### src/rtl/vga_timing_recovery_if.sv
// Sync inputs and recovered timing outputs exchanged between a sync source
// (master) and the vga_timing_recovery block (slave).
interface vga_timing_recovery_if;
   logic        hsync;
   logic        vsync;
   logic [9:0]  x;
   logic [9:0]  y;
   logic        active;
   logic [10:0] hlen;
   logic [9:0]  vlen;
   logic        locked;
   logic        timing_err;

   modport master (
      output hsync,
      output vsync,
      input  x,
      input  y,
      input  active,
      input  hlen,
      input  vlen,
      input  locked,
      input  timing_err
   );

   modport slave (
      input  hsync,
      input  vsync,
      output x,
      output y,
      output active,
      output hlen,
      output vlen,
      output locked,
      output timing_err
   );
endinterface

### src/rtl/vga_timing_recovery.sv
// Recovers pixel position and an active-video flag from active-low hsync/vsync,
// measures line/frame lengths, declares lock after consecutive clean frames and
// pulses timing_err on any inconsistency. Everything runs on vgaclk.
module vga_timing_recovery #(
   parameter int HACTIVE     = 640,
   parameter int HFP         = 16,
   parameter int HSYN        = 96,
   parameter int VACTIVE     = 480,
   parameter int VFP         = 11,
   parameter int LOCK_FRAMES = 2
) (
   input logic                  vgaclk,
   input logic                  reset,
   vga_timing_recovery_if.slave bus
);
   localparam logic [10:0] HMAX   = 11'h7FF;
   localparam logic [9:0]  XMAX   = 10'h3FF;
   localparam logic [9:0]  LMAX   = 10'h3FF;
   localparam logic [9:0]  XLOAD  = 10'(HACTIVE + HFP);
   localparam logic [9:0]  YLOAD  = 10'(VACTIVE + VFP);
   localparam logic [9:0]  XACT   = 10'(HACTIVE);
   localparam logic [9:0]  YACT   = 10'(VACTIVE);
   localparam logic [10:0] HSYN_W = 11'(HSYN);
   localparam int          GW     = $clog2(LOCK_FRAMES + 1);
   localparam logic [GW-1:0] GOOD_TARGET = GW'(LOCK_FRAMES);

   logic          hs_q;
   logic          vs_q;
   logic [10:0]   hcnt;
   logic          hseen;
   logic [10:0]   hlen_q;
   logic [10:0]   hlow;
   logic          lost;
   logic [9:0]    xpos;
   logic [9:0]    ypos;
   logic [9:0]    lcnt;
   logic          vseen;
   logic [9:0]    vlen_q;
   logic [GW-1:0] goodcnt;
   logic          dirty;
   logic          locked_q;
   logic          err_q;

   logic          hfall;
   logic          vfall;
   logic          hrise;
   logic          xwrap;
   logic [10:0]   hmeas;
   logic          hlen_err;
   logic          vlen_err;
   logic          lost_err;
   logic          width_err;
   logic          err_now;
   logic [GW-1:0] goodnext;

   // Edge detection, line-wrap decision and the error sources for this cycle.
   // A line whose counter saturated is unmeasurable, so it never updates hlen.
   always_comb begin
      hfall     = hs_q & ~bus.hsync;
      vfall     = vs_q & ~bus.vsync;
      hrise     = ~hs_q & bus.hsync;
      hmeas     = hcnt + 11'd1;
      xwrap     = ~hfall & ~lost & (hlen_q != 11'd0) & ({1'b0, xpos} == (hlen_q - 11'd1));
      hlen_err  = hfall & hseen & (hcnt != HMAX) & (hlen_q != 11'd0) & (hmeas != hlen_q);
      vlen_err  = vfall & vseen & (vlen_q != 10'd0) & (lcnt != vlen_q);
      lost_err  = (hcnt == HMAX) & ~lost;
      width_err = hrise & (hlow != HSYN_W);
      err_now   = hlen_err | vlen_err | lost_err | width_err;
      goodnext  = (goodcnt == GOOD_TARGET) ? goodcnt : goodcnt + GW'(1);
   end

   // All timing state. Once hsync is lost the measured line length is no longer
   // trusted: x free-runs to saturation and the next hfall restarts measurement.
   always_ff @(posedge vgaclk) begin
      if (reset) begin
         hs_q     <= 1'b1;
         vs_q     <= 1'b1;
         hcnt     <= '0;
         hseen    <= 1'b0;
         hlen_q   <= '0;
         hlow     <= '0;
         lost     <= 1'b0;
         xpos     <= '0;
         ypos     <= '0;
         lcnt     <= '0;
         vseen    <= 1'b0;
         vlen_q   <= '0;
         goodcnt  <= '0;
         dirty    <= 1'b0;
         locked_q <= 1'b0;
         err_q    <= 1'b0;
      end else begin
         hs_q  <= bus.hsync;
         vs_q  <= bus.vsync;
         err_q <= err_now;

         if (hfall) begin
            if (hseen && (hcnt != HMAX)) begin
               hlen_q <= hmeas;
            end
            hcnt  <= '0;
            hseen <= 1'b1;
            lost  <= 1'b0;
         end else begin
            if (hcnt != HMAX) begin
               hcnt <= hcnt + 11'd1;
            end
            if (lost_err) begin
               lost  <= 1'b1;
               hseen <= 1'b0;
            end
         end

         if (!bus.hsync) begin
            if (hlow != HMAX) begin
               hlow <= hlow + 11'd1;
            end
         end else begin
            hlow <= '0;
         end

         if (hfall) begin
            xpos <= XLOAD;
         end else if (xwrap) begin
            xpos <= '0;
         end else if (xpos != XMAX) begin
            xpos <= xpos + 10'd1;
         end

         if (vfall) begin
            if (vseen) begin
               vlen_q <= lcnt;
            end
            lcnt  <= '0;
            vseen <= 1'b1;
         end else if (hfall && (lcnt != LMAX)) begin
            lcnt <= lcnt + 10'd1;
         end

         if (vfall) begin
            ypos <= YLOAD;
         end else if (xwrap) begin
            if ((vlen_q != 10'd0) && (ypos == (vlen_q - 10'd1))) begin
               ypos <= '0;
            end else if (ypos != XMAX) begin
               ypos <= ypos + 10'd1;
            end
         end

         if (err_now) begin
            locked_q <= 1'b0;
            goodcnt  <= '0;
            dirty    <= ~vfall;
         end else if (vfall) begin
            dirty <= 1'b0;
            if (vseen && !dirty) begin
               goodcnt <= goodnext;
               if (goodnext == GOOD_TARGET) begin
                  locked_q <= 1'b1;
               end
            end
         end
      end
   end

   assign bus.x          = xpos;
   assign bus.y          = ypos;
   assign bus.hlen       = hlen_q;
   assign bus.vlen       = vlen_q;
   assign bus.locked     = locked_q;
   assign bus.timing_err = err_q;
   assign bus.active     = locked_q & (xpos < XACT) & (ypos < YACT);
endmodule

### src/flat_wrapper.sv
// flat-port wrapper written by rule: the top's interface ports become plain ports
module vga_timing_recovery_flat 
#(
   parameter int HACTIVE     = 640,
   parameter int HFP         = 16,
   parameter int HSYN        = 96,
   parameter int VACTIVE     = 480,
   parameter int VFP         = 11,
   parameter int LOCK_FRAMES = 2
)
  (vgaclk, reset, bus_hsync, bus_vsync, bus_x, bus_y, bus_active, bus_hlen, bus_vlen, bus_locked, bus_timing_err);
  vga_timing_recovery_if bus_i ();
  input logic vgaclk;
  input logic reset;
  input wire logic [$bits(bus_i.hsync)-1:0] bus_hsync;
  input wire logic [$bits(bus_i.vsync)-1:0] bus_vsync;
  output wire logic [$bits(bus_i.x)-1:0] bus_x;
  output wire logic [$bits(bus_i.y)-1:0] bus_y;
  output wire logic [$bits(bus_i.active)-1:0] bus_active;
  output wire logic [$bits(bus_i.hlen)-1:0] bus_hlen;
  output wire logic [$bits(bus_i.vlen)-1:0] bus_vlen;
  output wire logic [$bits(bus_i.locked)-1:0] bus_locked;
  output wire logic [$bits(bus_i.timing_err)-1:0] bus_timing_err;
  assign bus_i.hsync = bus_hsync;
  assign bus_i.vsync = bus_vsync;
  assign bus_x = bus_i.x;
  assign bus_y = bus_i.y;
  assign bus_active = bus_i.active;
  assign bus_hlen = bus_i.hlen;
  assign bus_vlen = bus_i.vlen;
  assign bus_locked = bus_i.locked;
  assign bus_timing_err = bus_i.timing_err;
  vga_timing_recovery #(.HACTIVE(HACTIVE), .HFP(HFP), .HSYN(HSYN), .VACTIVE(VACTIVE), .VFP(VFP), .LOCK_FRAMES(LOCK_FRAMES)) u_core (.vgaclk(vgaclk), .reset(reset), .bus(bus_i));
endmodule
### config.mk
export PLATFORM = ihp-sg13g2
export DESIGN_NAME = vga_timing_recovery_flat
export DESIGN_NICKNAME = d
export VERILOG_FILES = /design/src/rtl/vga_timing_recovery_if.sv /design/src/rtl/vga_timing_recovery.sv /design/src/flat_wrapper.sv
export SDC_FILE = /design/constraint.sdc
export NUM_CORES = 1
export LEC_CHECK = 0
export ABC_AREA = 1
export BUFFER_PORTS_ARGS = -buffer_cell sg13g2_buf_4
export CAP_MARGIN = 20
export CELL_PAD_IN_SITES_DETAIL_PLACEMENT = 1
export CELL_PAD_IN_SITES_GLOBAL_PLACEMENT = 1
export CORE_MARGIN = 24
export CORE_UTILIZATION = 45
export CTS_CLUSTER_SIZE = 6
export DETAILED_ROUTE_END_ITERATION = 8
export MAX_ROUTING_LAYER = Metal4
export PLACE_DENSITY = 0.87
export SKIP_LAST_GASP = 1
export SLEW_MARGIN = 20
export SYNTH_ARGS = -nofsm -noshare
export SYNTH_HDL_FRONTEND = slang
export SYNTH_SLANG_ARGS = --single-unit
export TNS_END_PERCENT = 50
### constraint.sdc
create_clock -name vgaclk -period 4.9 [get_ports vgaclk]
set_clock_uncertainty 0.1 [all_clocks]
set_input_delay 0.49 -clock vgaclk [delete_from_list [all_inputs] [get_ports vgaclk]]
set_output_delay 0.49 -clock vgaclk [all_outputs]
set_load 0.02 [all_outputs]
==> results of run 1 <==
[state kept, by name (all words and copies together) (netlist names)]
name                   count
u_core.lost                1
u_core.hs_q                1
u_core.dirty               1
u_core.bus.vlen           10
u_core.bus.x              10
u_core.hseen               1
u_core.bus.timing_err      1
u_core.lcnt               10
u_core.hcnt               11
u_core.bus.y              10
u_core.bus.locked          1
u_core.hlow               11
u_core.vs_q                1
u_core.goodcnt             2
u_core.vseen               1
u_core.bus.hlen           11
[area by class of cell]
| cell class | count | area [um2] | share of cell area [%] |
|---|---|---|---|
| repair buffers | 61 | 784 | 7.60 |
| tie cells | 83 | 602 | 5.84 |
| flip-flops and latches | 83 | 4070 | 39.4 |
| clock inverters | 13 | 70.8 | 0.686 |
| multi-input cells | 423 | 3950 | 38.3 |
| inverters | 81 | 448 | 4.35 |
| clock buffers | 17 | 392 | 3.80 |
[Yosys cell counts, drive strengths merged]
cell | number | share of area (%)
buf | 18 | 2.1
tiehi | 1 | 0.084
nand3b | 1 | 0.15
nor3 | 31 | 3.3
nand3 | 23 | 2.4
nor2 | 94 | 8.5
dfrbpq | 83 | 47
xnor2 | 51 | 8.6
a21oi | 60 | 6.3
nand2b | 7 | 0.80
xor2 | 3 | 0.50
and2 | 5 | 0.52
o21ai | 21 | 2.2
inv | 81 | 5.2
a221oi | 2 | 0.34
nor2b | 7 | 0.78
nor4 | 2 | 0.25
and3 | 1 | 0.15
nand2 | 93 | 7.9
a22oi | 6 | 0.75
nand4 | 8 | 1.0
a21o | 8 | 1.2
[cell usage in the layout (no fill, tap or decap), drive strengths merged]
cell type  synthesis  routed
a221oi             2       2
nand3b             1       1
nand4              8       8
and2               5       5
nand2             93      93
nor2b              7       7
a21oi             60      60
a22oi              6       6
inv               81      94
o21ai             21      21
nand3             23      23
tiehi              1      83
and3               1       1
xnor2             51      51
a21o               8       8
buf               18      78
xor2               3       3
dfrbpq            83      83
nor2              94      94
nor4               2       2
nor3              31      31
nand2b             7       7
[kinds of logic after synthesis]
family | after synthesis
xor gates and xnor gates | 54
DFF | 83
AOI/OAI and AO/OA | 97
and+or+nand+nor | 272
other | 1
buffers and inverters | 99
[how the worst max path moves through the flow]
stage,startpoint,end
final,u_core.bus.hlen[0],u_core.bus.y[3]
after global routing,u_core.bus.hlen[0],u_core.bus.y[3]
after detailed placement,bus_hsync,u_core.bus.y[3]
after global placement,bus_hsync,u_core.bus.y[3]
after CTS,u_core.bus.hlen[0],u_core.bus.y[3]
after floorplan,bus_hsync,u_core.bus.y[1]
[where the power goes]
group	internal, mW	total (mW)	switching (mW)
combinational	0.0624	0.155	0.0927
sequential	0.940	0.959	0.0190
clock	0.254	0.442	0.187
total	1.26	1.56	0.299
[worst reg2reg max path, stage by stage, from the launching register on]
cell,delay [ps]
dfrbpq_1,270
nor2_2,130
nand4_1,210
nor3_2,150
nand4_1,260
nor2_1,230
inv_1,70
nand2_1,50
nor2_1,50
nand4_1,90
buf_1,180
nand2_1,90
nand2_1,60
nor2_1,50
nor2_2,40
[per-stage QoR]
| step | setup slack (ps) | hold slack (ps) |
|---|---|---|
| 5_1_grt | 2550 | 185 |
| 3_3_place_gp | 2740 | 190 |
| 6_report | 2740 | 202 |
| 2_1_floorplan | 3040 | 169 |
| 4_1_cts | 2780 | 201 |
| 3_5_place_dp | 2600 | 193 |
[per-layer routing]
metal   vias to the layer above  track usage (%)
Metal5                        -                -
Metal4                        0                0
Metal3                       38             9.67
Metal2                     1847             19.1
Metal1                     2217                -
==> metrics.md, run 1 <==
| Metric | Value |
|---|---|
| Design area | 0.0103 mm2 |
| Final std cells w/o fill | 761 |
| Clk Latency, worst-skew pair | 340 ps |
| RD Place Congestion | 0.553 |
| Core Rows | 36 |
| Worst Setup End Kind | flip-flop |
| DRT Pass-1 Iters | 4 |
| F_max | 464 MHz |
| Routed vias | 4,102 |
| Metal3 WL | 6590 um |
| Max cap viols | 0 |
| RSZ-0062 raised after global routing | false |
| Final Hold Viols | 0 |
| GRT Residual Overflow | 0 |
| Post_cts resized | 0 |
| Initial antenna violation count | 0 |
| Top sig layer | Metal4 |
| Synthesized cell area | 0.00865 mm2 |
| Die Width | 187 um |
| Tot Pwr | 1.56 mW |
| Synth cell types | 32 |
| Clock transition at path regs | 40 ps |
| Failing checks | max-fanout violations |
| Leak | 491 nW |
| Status | complete, but fails checks |
| R2R Setup Slk | 2740 ps |
| Initial Utilization | 46.0% |
| Worst hold-check path type | flip-flop to flip-flop |
| Htree depth | 4 |
| XOR/XNOR Fraction of Synth Area | 9.06% |
| Max transition margin | 89.6% |
| Nets@finish | 754 |
| CTS Buffer Depth | 2 |
| Critical path arrival | 2270 ps |
| First-pass GRT wire length | 28,000 um |
| Min-Delay Endpoint | u_core.hlow[0] |
| Peak per-stage delay on the critical path | 270 ps |
| DR iter-0 viols | 147 |
| Avg Inst Size Synth | 14.3 um2 |
| CTS Hold Bufs | 0 |
| Post-synthesis mux area share | 0% |
| Warnings from Yosys | 1 |
| Number of global-route vias before repair | 4,460 |
| CTS tree | done |
| Slowest CP cell | dfrbpq_1 |
| Num ports | 48 |
| PD cells | 151 mW/mm2 |
| Port bufs | 47 |
| Required time of the critical path | 5010 ps |
| Cell count after synthesis | 606 |
| Worst-Margin Slew | 262 ps |
| Largest family of logic cells by synthesized area | simple AND/OR/NAND/NOR gates |
| WL/cell | 22.4 um |
| Setup TNS | 0 ps |
| CP Cell Sequence | nor2_2 > nand4_1 > nor3_2 > nand4_1 > nor2_1 > inv_1 > nand2_1 > nor2_1 > nand4_1 > buf_1 > nand2_1 > nand2_1 > nor2_1 > nor2_2 |
| Final setup fails | 0 |
| Max-fanout violation count | 1 |
| Total clock buffers created by CTS | 17 |
| Setup Buffers After CTS | 0 |
| TAP cells | 0 |
| Simple-gate area share of the yosys netlist | 25.8% |
| Final core occ | 54.8% |
| GRT Total Usage | 9.59% |
| Area of placed instances | 0.00985 mm2 |
| Total Wirelength | 17,100 um |
| Placed insts | 731 |
| CP Depth | 14 |
| Metal2 wire length | 10,300 um |
| Final HPWL DP | 13,700 um |
| Vias/cell | 5.39 |
| Clk sinks | 83 |
| Post-synthesis compound-gate area fraction | 10.8% |
| Die area | 0.0348 mm2 |
| Peak VDD IR | 0.00360 V |
| Final Critical Period | 2160 ps |
| Worst path top cell family by delay | simple AND/OR/NAND/NOR gates |
| Number of remaining DRC errors | 0 |
| Fillers | 1,375 |
| Slew Limit Fails | 0 |
| Inserted Diodes | 0 |
| Final Cycle Share | 44.0% |
| Hold Path Stages | 1 |
| DIE HEIGHT | 187 um |
| Post-route ant nets | 0 |
| Layout cell share with drive strength beyond 1 | 11.4% |
| Root buf cell | buf_4 |
| Critical path launch point type | flip-flop |
| Hold path startpoint | u_core.hlow[0] |
| Maximum number of pins on one net before global-route repair | 17 |
| Synth-to-Final Area Change | 19.2% |
| FF+latch count, synth | 83 |
| Core area | 0.0188 mm2 |
| Crit Path Max Fanout | 8 |
| Crit path kind | flip-flop to flip-flop |
| Metal4 wire length | 233 um |
| Bufs and invs on worst path | 2 |
| Sequential area share after synthesis | 47.0% |
| Worst reg2reg endpoint | u_core.bus.y[3] |
| Worst R2R Path Depth | 14 |
| Reg2reg start | u_core.bus.hlen[0] |
(Power assumes the default switching activity.)
==> run 2, diff against run 1 <==
clock period = 2.1 ns   (was 4.9 ns; I/O delays follow)
==> run 2 against run 1 <==
  * The flow still finishes with violations (max-fanout violations)
  * Clock-buffer cell count unchanged
  * Non-clock buffer count increased by 14
  * Utilization increased by 0.61 points
  * Fmax increased by 8.9%
  * Die area unchanged
  * Hold slack worse by 120 ps
  * Total power rose by 130%
  * Global-route usage about the same
  * Cell area is 1.1% higher
  * Via count increased by 0.46%
  * Register-to-register slack got worse by 2600 ps
  * Largest cell class unchanged
  * Highest routed layer unchanged
==> metrics.md, run 2 (synthesis results as in run 1) <==
| Metric | Value |
|---|---|
| Required time of the critical path | 2210 ps (-2800 ps) |
| Failing checks | max-fanout violations |
| Layout cell share with drive strength beyond 1 | 11.5% (+0.052 points) |
| Number of global-route vias before repair | 4,335 (-2.8%) |
| GR Layer Usage Metal4 | 0% (unchanged) |
| Worst Setup End Kind | flip-flop |
| TAP cells | 0 (unchanged) |
| Metal4 wire length | 448 um (+92%) |
| Max-fanout violation count | 1 (unchanged) |
| Final setup margin | 122 ps (-2620 ps) |
| Worst reg2reg endpoint | u_core.bus.hlen[4] |
| Routed vias | 4,121 (+0.46%) |
| GRT Residual Overflow | 0 (unchanged) |
| Post-route ant nets | 0 (unchanged) |
| Most common cell after layout, fill and taps aside | inv_1 |
| DIE HEIGHT | 187 um (unchanged) |
| Vias/cell | 5.32 (-1.4%) |
| Max transition margin | 90.1% (+0.54 points) |
| GR Util Metal3 | 9.48% (-0.19 points) |
| Maximum number of pins on one net before global-route repair | 17 (unchanged) |
| Final HPWL DP | 13,800 um (+1.1%) |
| Initial Utilization | 46.0% (unchanged) |
| WL/cell | 22.3 um (-0.74%) |
| Grt peak-use layer | Metal2 |
| First-pass GRT wire length | 27,700 um (-1.0%) |
| Peak VDD IR | 0.00621 V (+73%) |
| Final setup fails | 0 (unchanged) |
| Sw Share | 19.2% (about the same) |
| Bufs and invs on worst path | 3 (+1) |
| Status | complete, but fails checks |
| DR iter-0 viols | 249 (+69%) |
| Worst path top cell family by delay | simple AND/OR/NAND/NOR gates |
| DP Worst Slack | 100 ps (-2500 ps) |
| Max cap viols | 0 (unchanged) |
| Total Wirelength | 17,300 um (+1.1%) |
| Sequential Power Share | 61.5% (about the same) |
| Num ports | 48 (unchanged) |
| Peak per-stage delay on the critical path | 240 ps (-30 ps) |
| Clock transition at path regs | 40 ps (about the same) |
| Most Frequent Cell on Critical Path | nand3_1 |
| Tot Pwr | 3.64 mW (+130%) |
| Htree depth | 4 (unchanged) |
| Min-Delay Endpoint | u_core.bus.y[0] |
| Comb power frac | 10.3% (+0.3 points) |
| Root buf cell | buf_4 |
| Die Width | 187 um (unchanged) |
| PD cells | 349 mW/mm2 (+130%) |
| Int Pwr | 2.94 mW (+130%) |
| Worst hold-check path type | input pin to flip-flop |
| Clk Latency, worst-skew pair | 340 ps (about the same) |
| Die area | 0.0348 mm2 (unchanged) |
| Worst-Margin Slew | 248 ps (-13.5 ps) |
| Number of remaining DRC errors | 0 (unchanged) |
| Hold Slack | 80.4 ps (-121 ps) |
| CTS Buffer Depth | 2 (unchanged) |
| Crit Path Max Fanout | 8 (unchanged) |
| Psw | 0.700 mW (+130%) |
| DRT Pass-1 Iters | 4 (unchanged) |
| CTS tree | done |
| Crit path kind | flip-flop to flip-flop |
| Slowest CP cell | dfrbpq_1 |
| F_max | 505 MHz (+8.9%) |
| Fillers | 1,366 (-0.65%) |
| Initial antenna violation count | 0 (unchanged) |
| Final Critical Period | 1980 ps (-177 ps) |
| R2R Setup Slk | 120 ps (-2620 ps) |
| Nets@finish | 768 (+1.9%) |
| Clock power share | 28.3% (about the same) |
| GRT Total Usage | 9.63% (+0.048 points) |
| Hold Path Stages | 3 (+2) |
| Clk sinks | 83 (unchanged) |
| Global Route Metal2 Usage | 19.5% (+0.41 points) |
| Port bufs | 47 (unchanged) |
| Critical path launch point type | flip-flop |
| Leak | 483 nW (-1.6%) |
| Final Cycle Share | 94.2% (+50 points) |
| Core area | 0.0188 mm2 (unchanged) |
| Metal2 wire length | 10,100 um (-1.3%) |
| Total clock buffers created by CTS | 17 (unchanged) |
| Inserted Diodes | 0 (unchanged) |
| Core Rows | 36 (unchanged) |
| Metal3 WL | 6700 um (+1.6%) |
| Synth-to-Final Area Change | 20.5% |
| Critical path arrival | 2090 ps (-180 ps) |
| Final Hold Viols | 0 (unchanged) |
| Hold path startpoint | reset |
| CP Cell Sequence | nand3_1 > nor2_2 > nand3_1 > nor2_2 > nand2_1 > nor2_1 > nand2_2 > nor2_1 > inv_2 > nand3_1 > inv_4 > buf_1 > a21o_1 > a21oi_1 |
| RD Place Congestion | 0.555 (+0.43%) |
| Worst R2R Path Depth | 14 (unchanged) |
| Slew Limit Fails | 0 (unchanged) |
| Highest-count cells in the layout ignoring fill and taps | inv_1 (91), nand2_1 (90), dfrbpq_1 (83), tiehi (83), nor2_1 (79) |
| Reg2reg start | u_core.hcnt[0] |
-- run 2: changes by cell type in the layout (fill, tap and decap cells not counted) --
cell and change:
buf_1 +12, buf_2 +1, inv_2 +1, dlygate4sd3_1 +1, inv_1 -1
-- run 2: worst max path at each step --
stage / from / slack (ps) / depth (start not counted) / to
3_3_place_gp: u_core.bus.vlen[1] / 210 / 17 / u_core.bus.y[3]
3_5_place_dp: u_core.bus.hlen[0] / 100 / 13 / u_core.bus.y[0]
2_1_floorplan: u_core.bus.hlen[0] / 340 / 13 / u_core.bus.y[1]
6_report: u_core.hcnt[0] / 120 / 14 / u_core.bus.hlen[4]
4_1_cts: u_core.bus.hlen[0] / 80 / 13 / u_core.bus.y[0]
5_1_grt: u_core.bus.hlen[0] / -40 / 13 / u_core.bus.y[7]
-- run 2: tightest hold or removal path: cells and delay by family --
| family | cells | cell delay (ps) |
|---|---|---|
| buffers and inverters | 2 | 220 |
| AOI/OAI and AO/OA | 1 | 50 |
-- run 2: area by class of cell --
class | instances | area, um2 | area share [%]
Sequential cell | 83 | 4070 | 39.0
Multi-Input combinational cell | 423 | 3950 | 37.9
Timing Repair Buffer | 75 | 896 | 8.60
Tie cell | 83 | 602 | 5.78
Inverter | 81 | 450 | 4.32
Clock buffer | 17 | 392 | 3.76
Clock inverter | 13 | 70.8 | 0.679
-- run 2: metal layers --
layer | up-vias | share of wire, %
Metal5 | - | 0
Metal4 | 0 | 2.6
Metal3 | 60 | 39
Metal2 | 1812 | 59
Metal1 | 2249 | -
-- run 2: power by group through the flow --
stage                     Combinational (mW)  Sequential [mW]  Clock (mW)
final                                  0.374             2.24        1.03
after global routing                   0.419             2.24        1.13
after CTS                              0.364             2.24        1.06
after detailed placement               0.360             2.26           0
after global placement                 0.345             2.26           0
after floorplan                        0.243             2.26           0
-- run 2: through the flow --
step	instance area, um2	TNS (ps)	util, %	cells
floorplan	9250	0	-	688
global placement	9890	0	52.6	736
detailed placement	9890	0	52.6	736
CTS	10400	0	55.1	767
global route	10400	-317	55.4	775
finish	10400	0	55.4	775
-- run 2: what timing repair did --
item | 4_1_cts | 5_1_grt
setup buffers | 0 | 8
hold buffers | 1 | 0
endpoints found under the hold margin | 1 | 0
setup endpoints to repair | 0 | 24
resized for setup | 0 | 2
==> run 3, diff against run 2 <==
CELL_PAD_IN_SITES_DETAIL_PLACEMENT = not set   (was 1)
CELL_PAD_IN_SITES_GLOBAL_PLACEMENT = not set   (was 1)
PLACE_DENSITY = 0.72   (was 0.87)
==> run 3 against run 2 <==
  * The run still ends with max-fanout violations unresolved
  * Routed wire length fell by 11%
  * Critical path depth rose by 2
  * Highest routed layer unchanged
  * Combinational power hardly changed
  * Non-clock buffer count is 4 higher
  * Cell area is 0.49% higher
  * Sequential power is essentially flat
  * Die area stayed put
==> metrics.md, run 3 (synthesis results as in run 1) <==
| Metric | Value |
|---|---|
| Final Hold Viols | 0 (unchanged) |
| Core Rows | 36 (unchanged) |
| Critical path arrival | 2050 ps (-40 ps) |
| First-pass GRT wire length | 25,100 um (-9.6%) |
| R2R Setup Slk | 170 ps (+50 ps) |
| Max cap viols | 0 (unchanged) |
| Min-Delay Endpoint | u_core.hs_q |
| Number of remaining DRC errors | 0 (unchanged) |
| Area of placed instances | 0.00990 mm2 (+0.15%) |
| Max-fanout violation count | 1 (unchanged) |
| Worst Setup End Kind | flip-flop |
| Highest-count cells in the layout ignoring fill and taps | inv_1 (92), nand2_1 (90), dfrbpq_1 (83), tiehi (83), nor2_1 (78) |
| Most common cell after layout, fill and taps aside | inv_1 |
| Worst-Margin Slew | 300 ps (+51.9 ps) |
| Clk sinks | 83 (unchanged) |
| Worst path top cell family by delay | simple AND/OR/NAND/NOR gates |
| Layout cell share with drive strength beyond 1 | 11.8% (+0.33 points) |
| Port bufs | 47 (unchanged) |
| Worst hold-check path type | input pin to flip-flop |
| DR iter-0 viols | 286 (+15%) |
| Fillers | 1,080 (-21%) |
| Hold path startpoint | bus_hsync |
| Status | complete, but fails checks |
| Most Frequent Cell on Critical Path | nand4_1 |
| Total Wirelength | 15,400 um (-11%) |
| CTS tree | done |
| CTS Buffer Depth | 2 (unchanged) |
| Worst reg2reg endpoint | u_core.bus.y[1] |
| WL/cell | 19.8 um (-11%) |
| RD Place Congestion | 0.566 (+1.9%) |
| Slowest CP cell | dfrbpq_1 |
| Post-route ant nets | 0 (unchanged) |
| Final core occ | 55.7% (+0.27 points) |
| DRT Pass-1 Iters | 4 (unchanged) |
| Initial antenna violation count | 0 (unchanged) |
| Worst R2R Path Depth | 16 (+2) |
| GRT Residual Overflow | 0 (unchanged) |
| Number of global-route vias before repair | 4,179 (-3.6%) |
| Crit path kind | flip-flop to flip-flop |
| Num ports | 48 (unchanged) |
| Max transition margin | 88.0% (-2.1 points) |
| Vias/cell | 5.29 (-0.44%) |
| F_max | 517 MHz (+2.4%) |
| Root buf cell | buf_4 |
| Total clock buffers created by CTS | 17 (unchanged) |
| CP Cell Sequence | nor2_2 > nand4_1 > buf_2 > nor3_2 > nand4_1 > buf_2 > nand2_2 > nand3_1 > nor2b_2 > nand4_1 > buf_4 > buf_1 > nand2_1 > nand2_1 > nor2_1 > nor2_2 |
| Inserted Diodes | 0 (unchanged) |
| Die area | 0.0348 mm2 (unchanged) |
| Leak | 563 nW (+17%) |
| Routed vias | 4,124 (+0.073%) |
| Critical path launch point type | flip-flop |
| Bufs and invs on worst path | 4 (+1) |
| GRT Total Usage | 8.61% (-1.0 points) |
| Peak per-stage delay on the critical path | 230 ps (about the same) |
| Slew Limit Fails | 0 (unchanged) |
| Nets@finish | 772 (+0.52%) |
| PD cells | 346 mW/mm2 (-0.88%) |
| Final setup fails | 0 (unchanged) |
| DIE HEIGHT | 187 um (unchanged) |
| Crit Path Max Fanout | 6 (-2) |
| Failing checks | max-fanout violations |
| Maximum number of pins on one net before global-route repair | 17 (unchanged) |
| Clock transition at path regs | 40 ps (about the same) |
| Final HPWL DP | 12,300 um (-11%) |
| CP Depth | 16 (+2) |
| TAP cells | 0 (unchanged) |
| Initial Utilization | 46.0% (unchanged) |
| Design area | 0.0105 mm2 (+0.49%) |
| Peak VDD IR | 0.00544 V (-12%) |
| Clk Latency, worst-skew pair | 340 ps (about the same) |
| Final Cycle Share | 92.0% (-2.2 points) |
| Reg2reg start | u_core.bus.hlen[1] |
| Htree depth | 4 (unchanged) |
| CP startpoint | u_core.bus.hlen[1] |
| Die Width | 187 um (unchanged) |
| Required time of the critical path | 2220 ps (about the same) |
| Core area | 0.0188 mm2 (unchanged) |
| Hold Slack | 80.5 ps (+0.105 ps) |
| Final Critical Period | 1930 ps (-45.9 ps) |
| Synth-to-Final Area Change | 21.1% |
| Hold Path Stages | 3 (unchanged) |
run 3: changes by cell type in the layout (fill, tap and decap cells not counted), sizes merged:
cell         delta
buf             +3
dlygate4sd3     +1
run 3: area by class of cell:
type,instances,area [um2],area share [%]
Clock inverter,13,70.8,0.675
Multi-Input combinational cell,423,3950,37.7
Clock buffer,17,392,3.74
Inverter,81,448,4.28
Tie cell,83,602,5.75
Timing Repair Buffer,79,945,9.02
Sequential cell,83,4070,38.8
run 3: per-layer routing:
metal   vias up  wire length (um)  global-route usage, %
Metal4        0               446                      0
Metal3       84              6320                   8.97
Metal1     2248                 -                      -
Metal5        -                 0                      -
Metal2     1792              8660                   16.8
run 3: power breakdown:
group	total [mW]	switching (mW)	internal, mW
clock network	1.02	0.426	0.593
logic	0.375	0.215	0.160
registers	2.23	0.0394	2.19
total	3.63	0.681	2.95
run 3: worst max path at each step:
stage / endpoint / slack [ps]
after detailed placement: u_core.bus.y[1] / 10
after CTS: u_core.bus.y[4] / 130
after global routing: u_core.bus.y[6] / -0.04
after global placement: u_core.bus.y[7] / 130
after floorplan: u_core.bus.y[1] / 340
final: u_core.bus.y[1] / 170
run 3: worst min-delay path, cell delays in order:
cell     delay [ps]
buf_4            60
inv_1            40
nand2_1         110
run 3: what timing repair did:
| action | in CTS | in global routing |
|---|---|---|
| setup buffers | 2 | 7 |
| cloned | 0 | 0 |
| gates resized for setup | 0 | 2 |
| endpoints found under the hold margin | 4 | 0 |
| hold buffers | 2 | 0 |
| endpoints found under the setup margin | 2 | 14 |
| pin swaps | 0 | 5 |
run 3: stage by stage:
stage	total power [mW]	std cells	setup WS [ps]	setup TNS, ps
6_report	3.63	779	168	0
5_1_grt	3.78	779	-0.0435	-0.0435
4_1_cts	3.65	772	127	0
3_5_place_dp	2.61	738	13.1	0
3_3_place_gp	2.60	738	134	0
2_1_floorplan	2.51	688	339	0
